[src/rtl/sha1_msg_pad.sv]
// ---------------------------------------------------------------------------
// sha1_msg_pad
//
// SHA-1 message padder sitting directly in front of the SHA-1 core inside the
// sha1_wb wishbone slave. Message words arrive big-endian, first byte in
// [31:24]. The padder forwards them and then appends the 0x80 marker, the zero
// fill and the 64-bit big-endian message bit length. The result leaves as
// 512-bit blocks, each streamed as sixteen words W0..W15. When the length
// field no longer fits in the current block, an extra block is produced, so
// the core only ever sees fully padded blocks.
//
// Optional feature:
//   SHA1_PAD_ABORT_EN  when defined, adds input 'abort'. abort=1 clears this
//                      block on the next edge exactly like wb_rst_i, taking
//                      precedence over any handshake in that cycle.
//                      When undefined there is no abort port.
//
// Parameters:
//   LEN_W        width of the bit-length counter; upper 64-LEN_W bits of the
//                length field are always zero, longer messages wrap
//
// Ports:
//   wb_clk_i     in   1   clock
//   wb_rst_i     in   1   synchronous active-high reset
//   abort        in   1   message abort (only with SHA1_PAD_ABORT_EN)
//   in_valid     in   1   input word valid
//   in_ready     out  1   input word accepted this cycle
//   in_data      in   32  message word, first byte in [31:24]
//   in_last      in   1   final word of the message
//   in_bytes     in   3   valid bytes of the final word (0..4)
//   out_valid    out  1   out_word valid
//   out_ready    in   1   core accepts out_word this cycle
//   out_word     out  32  block word W[out_idx]
//   out_idx      out  4   word index inside the block
//   out_blk_end  out  1   word is W15 of a block
//   out_msg_end  out  1   word is the last word of the message
//   busy         out  1   message in progress
// ---------------------------------------------------------------------------
module sha1_msg_pad #(
  parameter int LEN_W = 32
) (
  input  logic        wb_clk_i,
  input  logic        wb_rst_i,
`ifdef SHA1_PAD_ABORT_EN
  input  logic        abort,
`endif
  input  logic        in_valid,
  output logic        in_ready,
  input  logic [31:0] in_data,
  input  logic        in_last,
  input  logic [2:0]  in_bytes,
  output logic        out_valid,
  input  logic        out_ready,
  output logic [31:0] out_word,
  output logic [3:0]  out_idx,
  output logic        out_blk_end,
  output logic        out_msg_end,
  output logic        busy
);

  typedef enum logic [2:0] {
    PASS,
    MARK,
    ZERO,
    LEN_HI,
    LEN_LO
  } state_t;

  state_t            state;
  logic [LEN_W-1:0]  length;
  logic [3:0]        nxt_idx;
  logic [63:0]       len64;

  logic              clear;
  logic              out_free;

  logic [31:0]       tail_word;
  logic [LEN_W-1:0]  tail_bits;
  logic              tail_full;

  logic              emit;
  logic [31:0]       emit_word;
  logic              emit_msg_end;

`ifdef SHA1_PAD_ABORT_EN
  assign clear = wb_rst_i | abort;
`else
  assign clear = wb_rst_i;
`endif

  // The output register may take a new word when it is empty or its current
  // word is being consumed in this same cycle.
  assign out_free = !out_valid || out_ready;
  assign in_ready = (state == PASS) && out_free;

  assign len64 = 64'(length);

  // Shape the final message word: keep the valid leading bytes and place the
  // 0x80 marker right behind them. A full final word carries no marker; the
  // MARK state adds a separate marker word afterwards.
  always_comb begin
    tail_word = in_data;
    tail_bits = LEN_W'(32);
    tail_full = 1'b1;
    case (in_bytes)
      3'd0: begin
        tail_word = 32'h8000_0000;
        tail_bits = '0;
        tail_full = 1'b0;
      end
      3'd1: begin
        tail_word = {in_data[31:24], 24'h80_0000};
        tail_bits = LEN_W'(8);
        tail_full = 1'b0;
      end
      3'd2: begin
        tail_word = {in_data[31:16], 16'h8000};
        tail_bits = LEN_W'(16);
        tail_full = 1'b0;
      end
      3'd3: begin
        tail_word = {in_data[31:8], 8'h80};
        tail_bits = LEN_W'(24);
        tail_full = 1'b0;
      end
      default: begin
        tail_word = in_data;
        tail_bits = LEN_W'(32);
        tail_full = 1'b1;
      end
    endcase
  end

  // Word the current state would like to emit. It is only loaded into the
  // output register when out_free is set. ZERO stops emitting as soon as the
  // next index is 14, because W14/W15 belong to the length field.
  always_comb begin
    emit         = 1'b0;
    emit_word    = 32'h0;
    emit_msg_end = 1'b0;
    case (state)
      PASS: begin
        emit      = in_valid;
        emit_word = in_last ? tail_word : in_data;
      end
      MARK: begin
        emit      = 1'b1;
        emit_word = 32'h8000_0000;
      end
      ZERO: begin
        emit      = (nxt_idx != 4'd14);
        emit_word = 32'h0;
      end
      LEN_HI: begin
        emit      = 1'b1;
        emit_word = len64[63:32];
      end
      LEN_LO: begin
        emit         = 1'b1;
        emit_word    = len64[31:0];
        emit_msg_end = 1'b1;
      end
      default: begin
        emit = 1'b0;
      end
    endcase
  end

  // Padding FSM with registered output stage. nxt_idx is the index that the
  // next emitted word will carry; it wraps naturally at 16, which is what
  // pushes the length field into a second block when the marker lands at
  // W14 or W15.
  always_ff @(posedge wb_clk_i) begin
    if (clear) begin
      state       <= PASS;
      length      <= '0;
      nxt_idx     <= 4'd0;
      out_valid   <= 1'b0;
      out_word    <= 32'h0;
      out_idx     <= 4'd0;
      out_blk_end <= 1'b0;
      out_msg_end <= 1'b0;
      busy        <= 1'b0;
    end else begin
      if (out_free) begin
        out_valid <= emit;
        if (emit) begin
          out_word    <= emit_word;
          out_idx     <= nxt_idx;
          out_blk_end <= (nxt_idx == 4'd15);
          out_msg_end <= emit_msg_end;
          nxt_idx     <= nxt_idx + 4'd1;
        end
      end

      // A new message word wins over the end of the previous message.
      if (in_valid && in_ready) begin
        busy <= 1'b1;
      end else if (out_valid && out_ready && out_msg_end) begin
        busy <= 1'b0;
      end

      case (state)
        PASS: begin
          if (in_valid && out_free) begin
            length <= length + (in_last ? tail_bits : LEN_W'(32));
            if (in_last) begin
              state <= tail_full ? MARK : ZERO;
            end
          end
        end
        MARK: begin
          if (out_free) begin
            state <= ZERO;
          end
        end
        ZERO: begin
          if (nxt_idx == 4'd14) begin
            state <= LEN_HI;
          end
        end
        LEN_HI: begin
          if (out_free) begin
            state <= LEN_LO;
          end
        end
        LEN_LO: begin
          if (out_free) begin
            length <= '0;
            state  <= PASS;
          end
        end
        default: begin
          state <= PASS;
        end
      endcase
    end
  end

endmodule

[config.mk]
export PLATFORM = asap7
export DESIGN_NAME = sha1_msg_pad
export DESIGN_NICKNAME = d
export VERILOG_FILES = /design/src/rtl/sha1_msg_pad.sv
export SDC_FILE = /design/constraint.sdc
export NUM_CORES = 1
export LEC_CHECK = 0
export ABC_CLOCK_PERIOD_IN_PS = 348
export BUFFER_PORTS_ARGS = -buffer_cell BUFx2_ASAP7_75t_R
export CAP_MARGIN = 20
export CORE_MARGIN = 1
export CORE_UTILIZATION = 45
export CORNER = TC
export CTS_CLUSTER_SIZE = 14
export DETAILED_ROUTE_END_ITERATION = 10
export GPL_TIMING_DRIVEN = 1
export HOLD_SLACK_MARGIN = 5.0
export PLACE_DENSITY = 0.74
export RECOVER_POWER = 50
export SYNTH_ARGS = -nofsm -noshare
export SYNTH_HDL_FRONTEND = slang
export SYNTH_SLANG_ARGS = --single-unit
[constraint.sdc]
# times in ps, capacitances in fF
create_clock -name wb_clk_i -period 348 [get_ports wb_clk_i]
set_clock_uncertainty 15 [all_clocks]
set_input_delay 52.2 -clock wb_clk_i [delete_from_list [all_inputs] [get_ports wb_clk_i]]
set_output_delay 52.2 -clock wb_clk_i [all_outputs]
set_load 0.5 [all_outputs]
==> run metrics, run 1 <==
status=complete, no violations; share of power burned in registers=about half; I/O pin total=just over 80; clock latency at the later pin of the worst-skew pair=between 60 and 70 ps; post-synthesis xor/xnor area fraction=roughly 4.2%; Max Cap Viol=0; Initial DRC Count=around 100; Worst Setup SP=length[12]$_SDFFE_PP0P_; Synth top area share=between 30% and 40%; clock-pin slew of the registers on the worst-case setup and hold paths=about 23 ps; wire length on M4=96 um; clk sinks=between 70 and 80; post-synthesis sequential area ratio=about two fifths; ratio of cells with drive above 1 in the final layout=42.0%; post-synthesis simple-gate area fraction=about 26%; synthesis-to-layout area growth=18.5%; sequential standard cell area=22.2 um^2; final setup fails=0; root buf cell=BUFx4; slack of the critical path=~9.3 ps; post-synthesis adder-cell area fraction=less than 1%; CP endpoint kind=flop; Clock Power Share=roughly 28%; Synth area leader=DFFHQNx1; Setup Fix Bufs, Post-CTS=0; FP Rows=roughly 40; Setup crit start kind=flop; max layer used=M5; Vias=4,344; Sw Ratio=around 28%; M3 routed WL=roughly 560 um; Synth Area per Inst=0.131 um^2; Routed Antenna Nets=0; HP Class=in -> reg; DP Wirelength=approximately 900 um; die height=about 13 um; Peak VDD IR=slightly below 0.004 V; complex-gate fraction of the synthesized area=a little under a quarter; clk buf depth=2; H-Tree Depth=3; end of the critical path=length[28]$_SDFFE_PP0P_; mapped cell area=around 58 um^2; Initial Utilization=about 46%; nets=581; combinational family with the most area after synthesis=simple AND/OR/NAND/NOR gates; Routed Wire Length=around 1.2 mm; Syn Inst Count=approximately 440; Die ar.=about 180 um^2; Max FO, Critical Path=4; Worst Reg-to-Reg Cells=6; n_diodes=0; fmax=around 3000 MHz; Slew HR=66.6%; Routed wire per std cell=~1.9 um; area taken by multi-input logic gates=~31 um^2; flops & latches, synth=76; total power=roughly 590 uW; Ys Warns=1; fin. max-slew vios=0; Final period util=between 90% and 100%; Routed M2 length=between 400 and 500 um; R2R Setup Slk=around 9.3 ps; Pwr Density=8610 nW/um^2; TritonCTS Buffers=9; RSZ-0062 raised after global routing=no; detailed-route DRC error count=0; routability congestion estimate=0.592; First-pass DRT Iterations=3; TritonCTS clock tree=done; Die Span X=around 13 um; total grt overflow=0; worst r2r dst=length[28]$_SDFFE_PP0P_; critical path arrival=between 300 and 400 ps; vias in the first global route=4,090; NetSw=164 uW; Fill cells=about 690; Core Region=approximately 120 um^2; minimum clock period=339 ps; Net Count, Synth=slightly below 500; worst slack, placed=-5.47 ps; P_int=428 uW; Cell variety after synth=36; final hold vios=0; Slew @ Worst Pin=107 ps; FF-to-FF Start=length[12]$_SDFFE_PP0P_; combinational power share=around 22%; Hold WS=8.34 ps; Buffers on Ports=80; global-route wire length before repair=around 1.9 mm; Synth area leaders=DFFHQNx1 38%, AOI211x1 7.8%, OA211x2 6.6%; Vias/cell=a little under 7; Total GRT Usage=8.20%; critical setup path kind=reg -> reg; required time worst endpoint=roughly 390 ps; leakage=59.1 nW; largest net degree at the start of global routing=30
==> routing by layer <==
metal / track usage (%) / vias to the layer above
M2: 18.0 / 2319
M1: - / 1730
M6: 0 / 0
M3: 15.9 / 231
M5: 3.69 / 0
M4: 2.66 / 64
M7: 0 / -
==> state kept, by name, indices dropped and copies added, names as in the netlist <==
name and flops:
out_msg_end 1, out_blk_end 1, busy 1, out_idx 4, nxt_idx 4, out_valid 1
out_word 32, length 29, state 3
==> cells in the final DEF (no fill, tap or decap), types with 2 or more instances in the layout <==
cell,count
NOR2x1,11
AOI21x1,7
OR4x1,20
BUFx4f,5
OR3x1,26
AOI211x1,26
OAI21x1,9
OR2x2,7
AND4x1,2
DFFHQNx1,76
OA21x2,11
BUFx4,9
BUFx3,28
AND2x2,24
NAND2x1,43
OR5x1,5
INVx1,55
AND3x1,21
OA211x2,33
AO32x1,2
AND3x2,2
BUFx2,86
XOR2x2,13
AO21x1,9
==> Yosys cell counts (all sizes together) <==
library cell and number:
OA31 1, AO21 9, AO32 2, FA 1, NOR2 11, AOI21 7
MAJ 1, OR2 7, AOI211 26, AND3 23, OA211 33, DFFHQN 76
AO211 1, XNOR2 2, OA21 11, AO221 1, INV 55, NAND2 43
OR3 27, XOR2 13, OR5 5, OA221 1, BUF 27, OA33 1
OA22 1, AND2 25, AND4 2, OR4 21, AOI22 1, OAI21 9
==> cells by family (layout without fill, tap and decap cells) <==
family	Yosys count	in the layout
simple gates	164	164
buf+inv	82	184
compound gates	104	104
xor+xnor	15	15
fa+ha+maj	2	2
flops	76	76
==> through the flow <==
stage | util (%) | instances | cell area, um^2 | setup TNS, ps
detailed placement | 53.6 | 609 | 66.9 | -5.47
global route | 55.0 | 627 | 68.7 | 0
floorplan | - | 443 | 58.0 | -2.54
CTS | 55.0 | 626 | 68.7 | 0
finish | 55.0 | 627 | 68.7 | 0
global placement | 53.6 | 609 | 66.9 | 0
==> worst min-delay path by stage <==
| stage | depth (start not counted) | slack [ps] | from | end |
|---|---|---|---|---|
| after CTS | 3 | 7 | in_data[1] | out_word[1]$_SDFFE_PP0P_ |
| after global routing | 3 | 5 | in_data[0] | out_word[0]$_SDFFE_PP0P_ |
| after global placement | 1 | 43 | out_word[9]$_SDFFE_PP0P_ | out_word[9]$_SDFFE_PP0P_ |
| after detailed placement | 1 | 43 | out_word[27]$_SDFFE_PP0P_ | out_word[27]$_SDFFE_PP0P_ |
| after floorplan | 1 | 41 | out_word[10]$_SDFFE_PP0P_ | out_word[10]$_SDFFE_PP0P_ |
| final | 3 | 8 | in_data[2] | out_word[2]$_SDFFE_PP0P_ |
==> power by group through the flow <==
| stage | clock (mW) | combinational, mW | sequential (mW) |
|---|---|---|---|
| 6_report | 0.164 | 0.132 | 0.296 |
| 5_1_grt | 0.173 | 0.140 | 0.297 |
| 4_1_cts | 0.166 | 0.133 | 0.296 |
| 3_5_place_dp | 0 | 0.132 | 0.307 |
| 3_3_place_gp | 0 | 0.131 | 0.307 |
| 2_1_floorplan | 0 | 0.0949 | 0.305 |
==> worst max-delay path: stages, from the launching register on <==
cell and delay [ps]:
DFFHQNx1 56, OR3x2 40, OR5x1 59, OR5x1 58
OR4x1 45, XOR2x2 37, AND2x4 18
==> timing repair <==
item / in CTS / in global routing
hold endpoints to repair: 1 / 1
hold buffers: 1 / 1
resized for setup: 0 / 0
==> area by class of cell <==
class,instances,area share [%]
Sequential cell,76,32.3
Tap cell,82,3.48
Timing Repair Buffer,113,12.7
Inverter,55,3.50
Multi-Input combinational cell,285,45.7
Clock buffer,16,2.40
Power figures use the tool's default switching activity.
==> run 2, diff against run 1 <==
--- a/config.mk
+++ b/config.mk
@@ -5,6 +5,7 @@
 export SDC_FILE = /design/constraint.sdc
 export NUM_CORES = 1
 export LEC_CHECK = 0
+export ABC_AREA = 1
 export ABC_CLOCK_PERIOD_IN_PS = 348
 export BUFFER_PORTS_ARGS = -buffer_cell BUFx2_ASAP7_75t_R
 export CAP_MARGIN = 20
@@ -13,6 +14,7 @@
 export CORNER = TC
 export CTS_CLUSTER_SIZE = 14
 export DETAILED_ROUTE_END_ITERATION = 10
+export GPL_ROUTABILITY_DRIVEN = 0
 export GPL_TIMING_DRIVEN = 1
 export HOLD_SLACK_MARGIN = 5.0
 export PLACE_DENSITY = 0.74
==> run metrics, run 2 <==
Slew @ Worst Pin=around 110 ps; Core Region=about 140 um^2; RSZ-0062 raised after global routing=no; Largest Register=out_word; Peak VDD IR=between 0.007 and 0.008 V; CP endpoint kind=flop; Routed wire per std cell=about 2.0 um; final setup fails=0; fmax=about 3000 MHz; Vias/cell=between 6 and 7; final core utilization=between 50% and 60%; FP Rows=between 40 and 50; slack of the critical path=between 15 and 20 ps; clock-pin slew of the registers on the worst-case setup and hold paths=24 ps; max FFs per register=32; nets=~650; required time worst endpoint=roughly 390 ps; Largest regs=out_word (32), length (29); fin. max-slew vios=0; Cell variety after synth=35; synthesis-to-layout area growth=16.7%; vias in the first global route=4,427; critical path arrival=370 ps; TritonCTS clock tree=done; minimum clock period=between 300 and 400 ps; Routed Wire Length=approximately 1.4 mm; Syn Inst Count=about 520; ratio of cells with drive above 1 in the final layout=between 30% and 40%; leakage=between 60 and 70 nW; Synth area leader=DFFHQNx1; HP Class=in -> reg; worst slack, placed=-1.42 ps; Slew HR=between 60% and 70%; detailed-route DRC error count=0; die height=13.8 um; largest net degree at the start of global routing=42; critical setup path kind=reg -> reg; Fill cells=696; root buf cell=BUFx4; Die Span X=about 14 um; Vias=a little under 5,000; First-pass DRT Iterations=3; final hold vios=0; total grt overflow=0; Initial Utilization=46.0%; count leader, synth=INVx1; DP Wirelength=around 1.1 mm; I/O pin total=around 80; Synth area leaders=DFFHQNx1 35%, OA21x2 11%, INVx1 6.6%; Ys Warns=1; Routed Antenna Nets=0; Pwr Density=18,100 nW/um^2; Max Cap Viol=0; most used cell, CP=OA21x2; clock latency at the later pin of the worst-skew pair=64 ps; TritonCTS Buffers=9; Setup crit start kind=flop; Buffers on Ports=80; Total GRT Usage=under 10%; n_diodes=0; Initial DRC Count=160; mapped cell area=62.6 um^2; total power=roughly 1.3 mW; Cells after DPL=677; Max stage delay cell, worst path=DFFHQNx1; commonest cells in the netlist=94 x INVx1, 76 x DFFHQNx1, 68 x OA21x2, 38 x NOR2x1, 27 x NAND2x1; Final period util=between 90% and 100%; most frequent cells in the layout=94 x INVx1, 86 x BUFx2, 75 x DFFHQNx1, 68 x OA21x2, 38 x NOR2x1; crit path cell chain=INVx1 > OR3x1 > AO21x1 > AO21x2 > INVx2 > BUFx6f > OA21x2 > OA21x2; crit-path max cell delay=about 74 ps; most common cell after layout, fill and taps aside=INVx1; status=complete, no violations; flops & latches, synth=76; Synth top area share=35.4%; Die ar.=190 um^2; Net Count, Synth=around 560; Max FO, Critical Path=30; clk buf depth=2; H-Tree Depth=3; global-route wire length before repair=2.19 mm; clk sinks=76; ys async rst share=0%; top_reg_cell synth=DFFHQNx1; Finished Layout Cells=698; post-synthesis sequential area ratio=35.4%; Synth Area per Inst=roughly 0.12 um^2
## run 2: area by class of cell
class | instances | area [um^2] | area share [%]
Clock buffer | 14 | 1.78 | 2.44
Clock inverter | 2 | 0.146 | 0.200
Inverter | 99 | 4.43 | 6.07
Multi-Input combinational cell | 321 | 34.3 | 47.0
Sequential cell | 76 | 22.2 | 30.4
Tap cell | 86 | 2.51 | 3.43
Timing Repair Buffer | 100 | 7.68 | 10.5
## run 2: final timing paths
check                          start                   endpoint  slack [ps]  depth (start not counted)
max            state[0]$_SDFFE_PP0P_  out_word[13]$_SDFFE_PP0P_          16                          8
min reg2reg  out_idx[1]$_SDFFE_PP0P_    out_idx[1]$_SDFFE_PP0P_          38                          1
max reg2reg    state[0]$_SDFFE_PP0P_  out_word[13]$_SDFFE_PP0P_          16                          8
min                         wb_rst_i   out_msg_end$_SDFFE_PP0P_           7                          2
## run 2: metal layers
metal | routed length, um | up-vias | track usage, %
M7 | 0 | - | 0
M6 | 0 | 0 | 0
M5 | 68 | 0 | 3.78
M4 | 125 | 78 | 2.59
M3 | 646 | 311 | 17.1
M2 | 530 | 2545 | 20.8
M1 | - | 1894 | -
## run 2: per-stage QoR
stage	instance area, um^2	hold slack (ps)	setup TNS (ps)
after CTS	72.7	6.37	0
after floorplan	62.6	36.4	0
final	73.0	7.08	0
after global routing	73.0	5.00	0
after global placement	70.7	37.9	0
after detailed placement	70.7	38.5	-1.42
## run 2: cell families (layout without fill, tap and decap cells)
logic type / Yosys count / in the layout / share of synthesized area, %
compound gates: 167 / 167 / 29.5
buf+inv: 120 / 215 / 9.76
flops: 76 / 76 / 35.4
fa+ha+maj: 2 / 2 / 0.536
simple gates: 148 / 148 / 23.7
xor+xnor: 4 / 4 / 1.05
## run 2: critical path: cells and delay by family, from the launching register on
kind                   cells  cell delay, ps
AO/OA/AOI/OAI              4             112
buffers and inverters      3              73
flip-flops                 1              74
AND/OR/NAND/NOR            1              39
## run 2: timing repair
action	4_1_cts	5_1_grt
hold buffers	2	1
gates resized for setup	0	1
setup endpoints to repair	0	5
endpoints found under the hold margin	2	1
setup buffers	0	2
## run 2: power by group
part / switching (mW) / total, mW / internal, mW
sequential: 0.0363 / 0.437 / 0.401
clock: 0.0922 / 0.188 / 0.0957
combinational: 0.357 / 0.695 / 0.338
==> run 3, diff against run 2 <==
--- a/config.mk
+++ b/config.mk
@@ -10,14 +10,14 @@
 export BUFFER_PORTS_ARGS = -buffer_cell BUFx2_ASAP7_75t_R
 export CAP_MARGIN = 20
 export CORE_MARGIN = 1
-export CORE_UTILIZATION = 45
+export CORE_UTILIZATION = 52
 export CORNER = TC
 export CTS_CLUSTER_SIZE = 14
 export DETAILED_ROUTE_END_ITERATION = 10
 export GPL_ROUTABILITY_DRIVEN = 0
 export GPL_TIMING_DRIVEN = 1
 export HOLD_SLACK_MARGIN = 5.0
-export PLACE_DENSITY = 0.74
+export PLACE_DENSITY = 0.83
 export RECOVER_POWER = 50
 export SYNTH_ARGS = -nofsm -noshare
 export SYNTH_HDL_FRONTEND = slang
==> run metrics, run 3 (synthesis results as in run 2) <==
status=complete, no violations; Slew HR=~66%; Largest Register=out_word; vias in the first global route=between 4,000 and 5,000; final setup fails=0; clock latency at the later pin of the worst-skew pair=65 ps; Pwr Density=18,300 nW/um^2; final hold vios=0; minimum clock period=about 340 ps; Setup Fix Bufs, Post-CTS=0; Total GRT Usage=about a tenth; worst path bufs/invs=1; I/O pin total=81; Finished Cell Area=72.8 um^2; H-Tree Depth=3; Peak VDD IR=0.0120 V; total grt overflow=0; DP Wirelength=between 1 and 1.5 mm; critical path arrival=approximately 370 ps; HP Class=in -> reg; Routed Antenna Nets=0; fin. max-slew vios=0; Vias=just under 5,000; max FFs per register=32; synthesis-to-layout area growth=16.4%; CP delay by family, top=compound AO/OA/AOI/OAI gates; area of placed instances=around 70 um^2; fmax=2970 MHz; Routed wire per std cell=1.93 um; slack of the critical path=roughly 12 ps; RSZ-0062 raised after global routing=no; root buf cell=BUFx4; leakage=61.4 nW; final core utilization=roughly three fifths; clock-pin slew of the registers on the worst-case setup and hold paths=around 24 ps; required time worst endpoint=386 ps; Vias/cell=7.01; critical setup path kind=reg -> reg; CP endpoint kind=flop; Largest regs=out_word (32), length (29); Die ar.=168 um^2; Cells after DPL=670; Buffers on Ports=80; crit-path max cell delay=82 ps; Max stage delay cell, worst path=DFFHQNx2; global-route wire length before repair=roughly 2.1 mm; Slew @ Worst Pin=between 100 and 150 ps; largest net degree at the start of global routing=42; Routed Wire Length=about 1.3 mm; die height=about 13 um; Max Cap Viol=0; most frequent cells in the layout=94 x INVx1, 83 x BUFx2, 75 x DFFHQNx1, 68 x OA21x2, 39 x NOR2x1; Die Span X=around 13 um; area taken by multi-input logic gates=~34 um^2; crit path cell chain=NAND2x2 > NOR2x1 > AO21x1 > AOI21x1 > AO21x2 > BUFx6f > OA21x2 > OA21x2; most used cell, CP=OA21x2; Finished Layout Cells=688; Initial Utilization=between 50% and 60%; clk sinks=76; most common cell after layout, fill and taps aside=INVx1; Final period util=96.7%; detailed-route DRC error count=0; ratio of cells with drive above 1 in the final layout=a little over a third; First-pass DRT Iterations=4; Initial DRC Count=~90; setup TNS=0 ps; Fill cells=between 500 and 600; Core Region=118 um^2; TritonCTS Buffers=9; n_diodes=0; sequential standard cell area=22.2 um^2; clk buf depth=2; FP Rows=40; Setup crit start kind=flop; worst slack, placed=roughly 1.8 ps; TritonCTS clock tree=done; Max FO, Critical Path=41; nets=roughly 640
==> run 3: cell types whose count changed in the layout (fill, tap and decap cells not counted) <==
cell	before	now
BUFx3	12	10
BUFx24	1	2
BUFx4f	3	2
NOR2x1	38	39
INVx5	0	1
INVx2	4	3
NOR2x2	6	5
INVx3	2	3
BUFx2	86	83
==> run 3: where the power goes <==
group / internal [mW] / switching, mW / total (mW)
Sequential: 0.401 / 0.0421 / 0.443
Clock: 0.118 / 0.0965 / 0.214
Combinational: 0.328 / 0.349 / 0.677
Total: 0.847 / 0.487 / 1.33
==> run 3: what timing repair did <==
item                       CTS  global route
hold endpoints to repair     2             0
setup endpoints to repair    0            28
hold buffers                 2             0
gates resized for setup      0             2
==> run 3: final cells by class <==
type / count / area share, %
repair buffers: 96 / 10.1
clock buffers: 13 / 2.78
inverters: 99 / 6.11
multi-input cells: 321 / 47.0
flip-flops and latches: 76 / 30.5
well taps: 80 / 3.20
clock inverters: 3 / 0.340
==> run 3: worst paths after layout <==
path	startpoint	endpoint	slack, ps	cells past startpoint
setup reg to reg	state[1]$_SDFFE_PP0P_	out_word[16]$_SDFFE_PP0P_	12	8
hold reg to reg	out_idx[1]$_SDFFE_PP0P_	out_idx[1]$_SDFFE_PP0P_	38	1
hold / removal	wb_rst_i	out_msg_end$_SDFFE_PP0P_	6	2
setup / recovery	state[1]$_SDFFE_PP0P_	out_word[16]$_SDFFE_PP0P_	12	8
==> run 3: layer usage <==
layer  vias to the layer above  wire (um)  global-route usage [%]
M1                        1885          -                       -
M4                          71        171                    2.80
M2                        2491        465                    22.7
M5                           0         63                    3.29
M3                         373        629                    19.5
M7                           -          0                       0
M6                           0          0                       0
==> run 3: per-stage QoR <==
stage / hold WS (ps) / total power [mW]
after floorplan: 36.4 / 0.994
after global placement: 37.7 / 1.12
after detailed placement: 38.9 / 1.13
after CTS: 5.76 / 1.34
after global routing: 5.99 / 1.38
final: 5.67 / 1.33
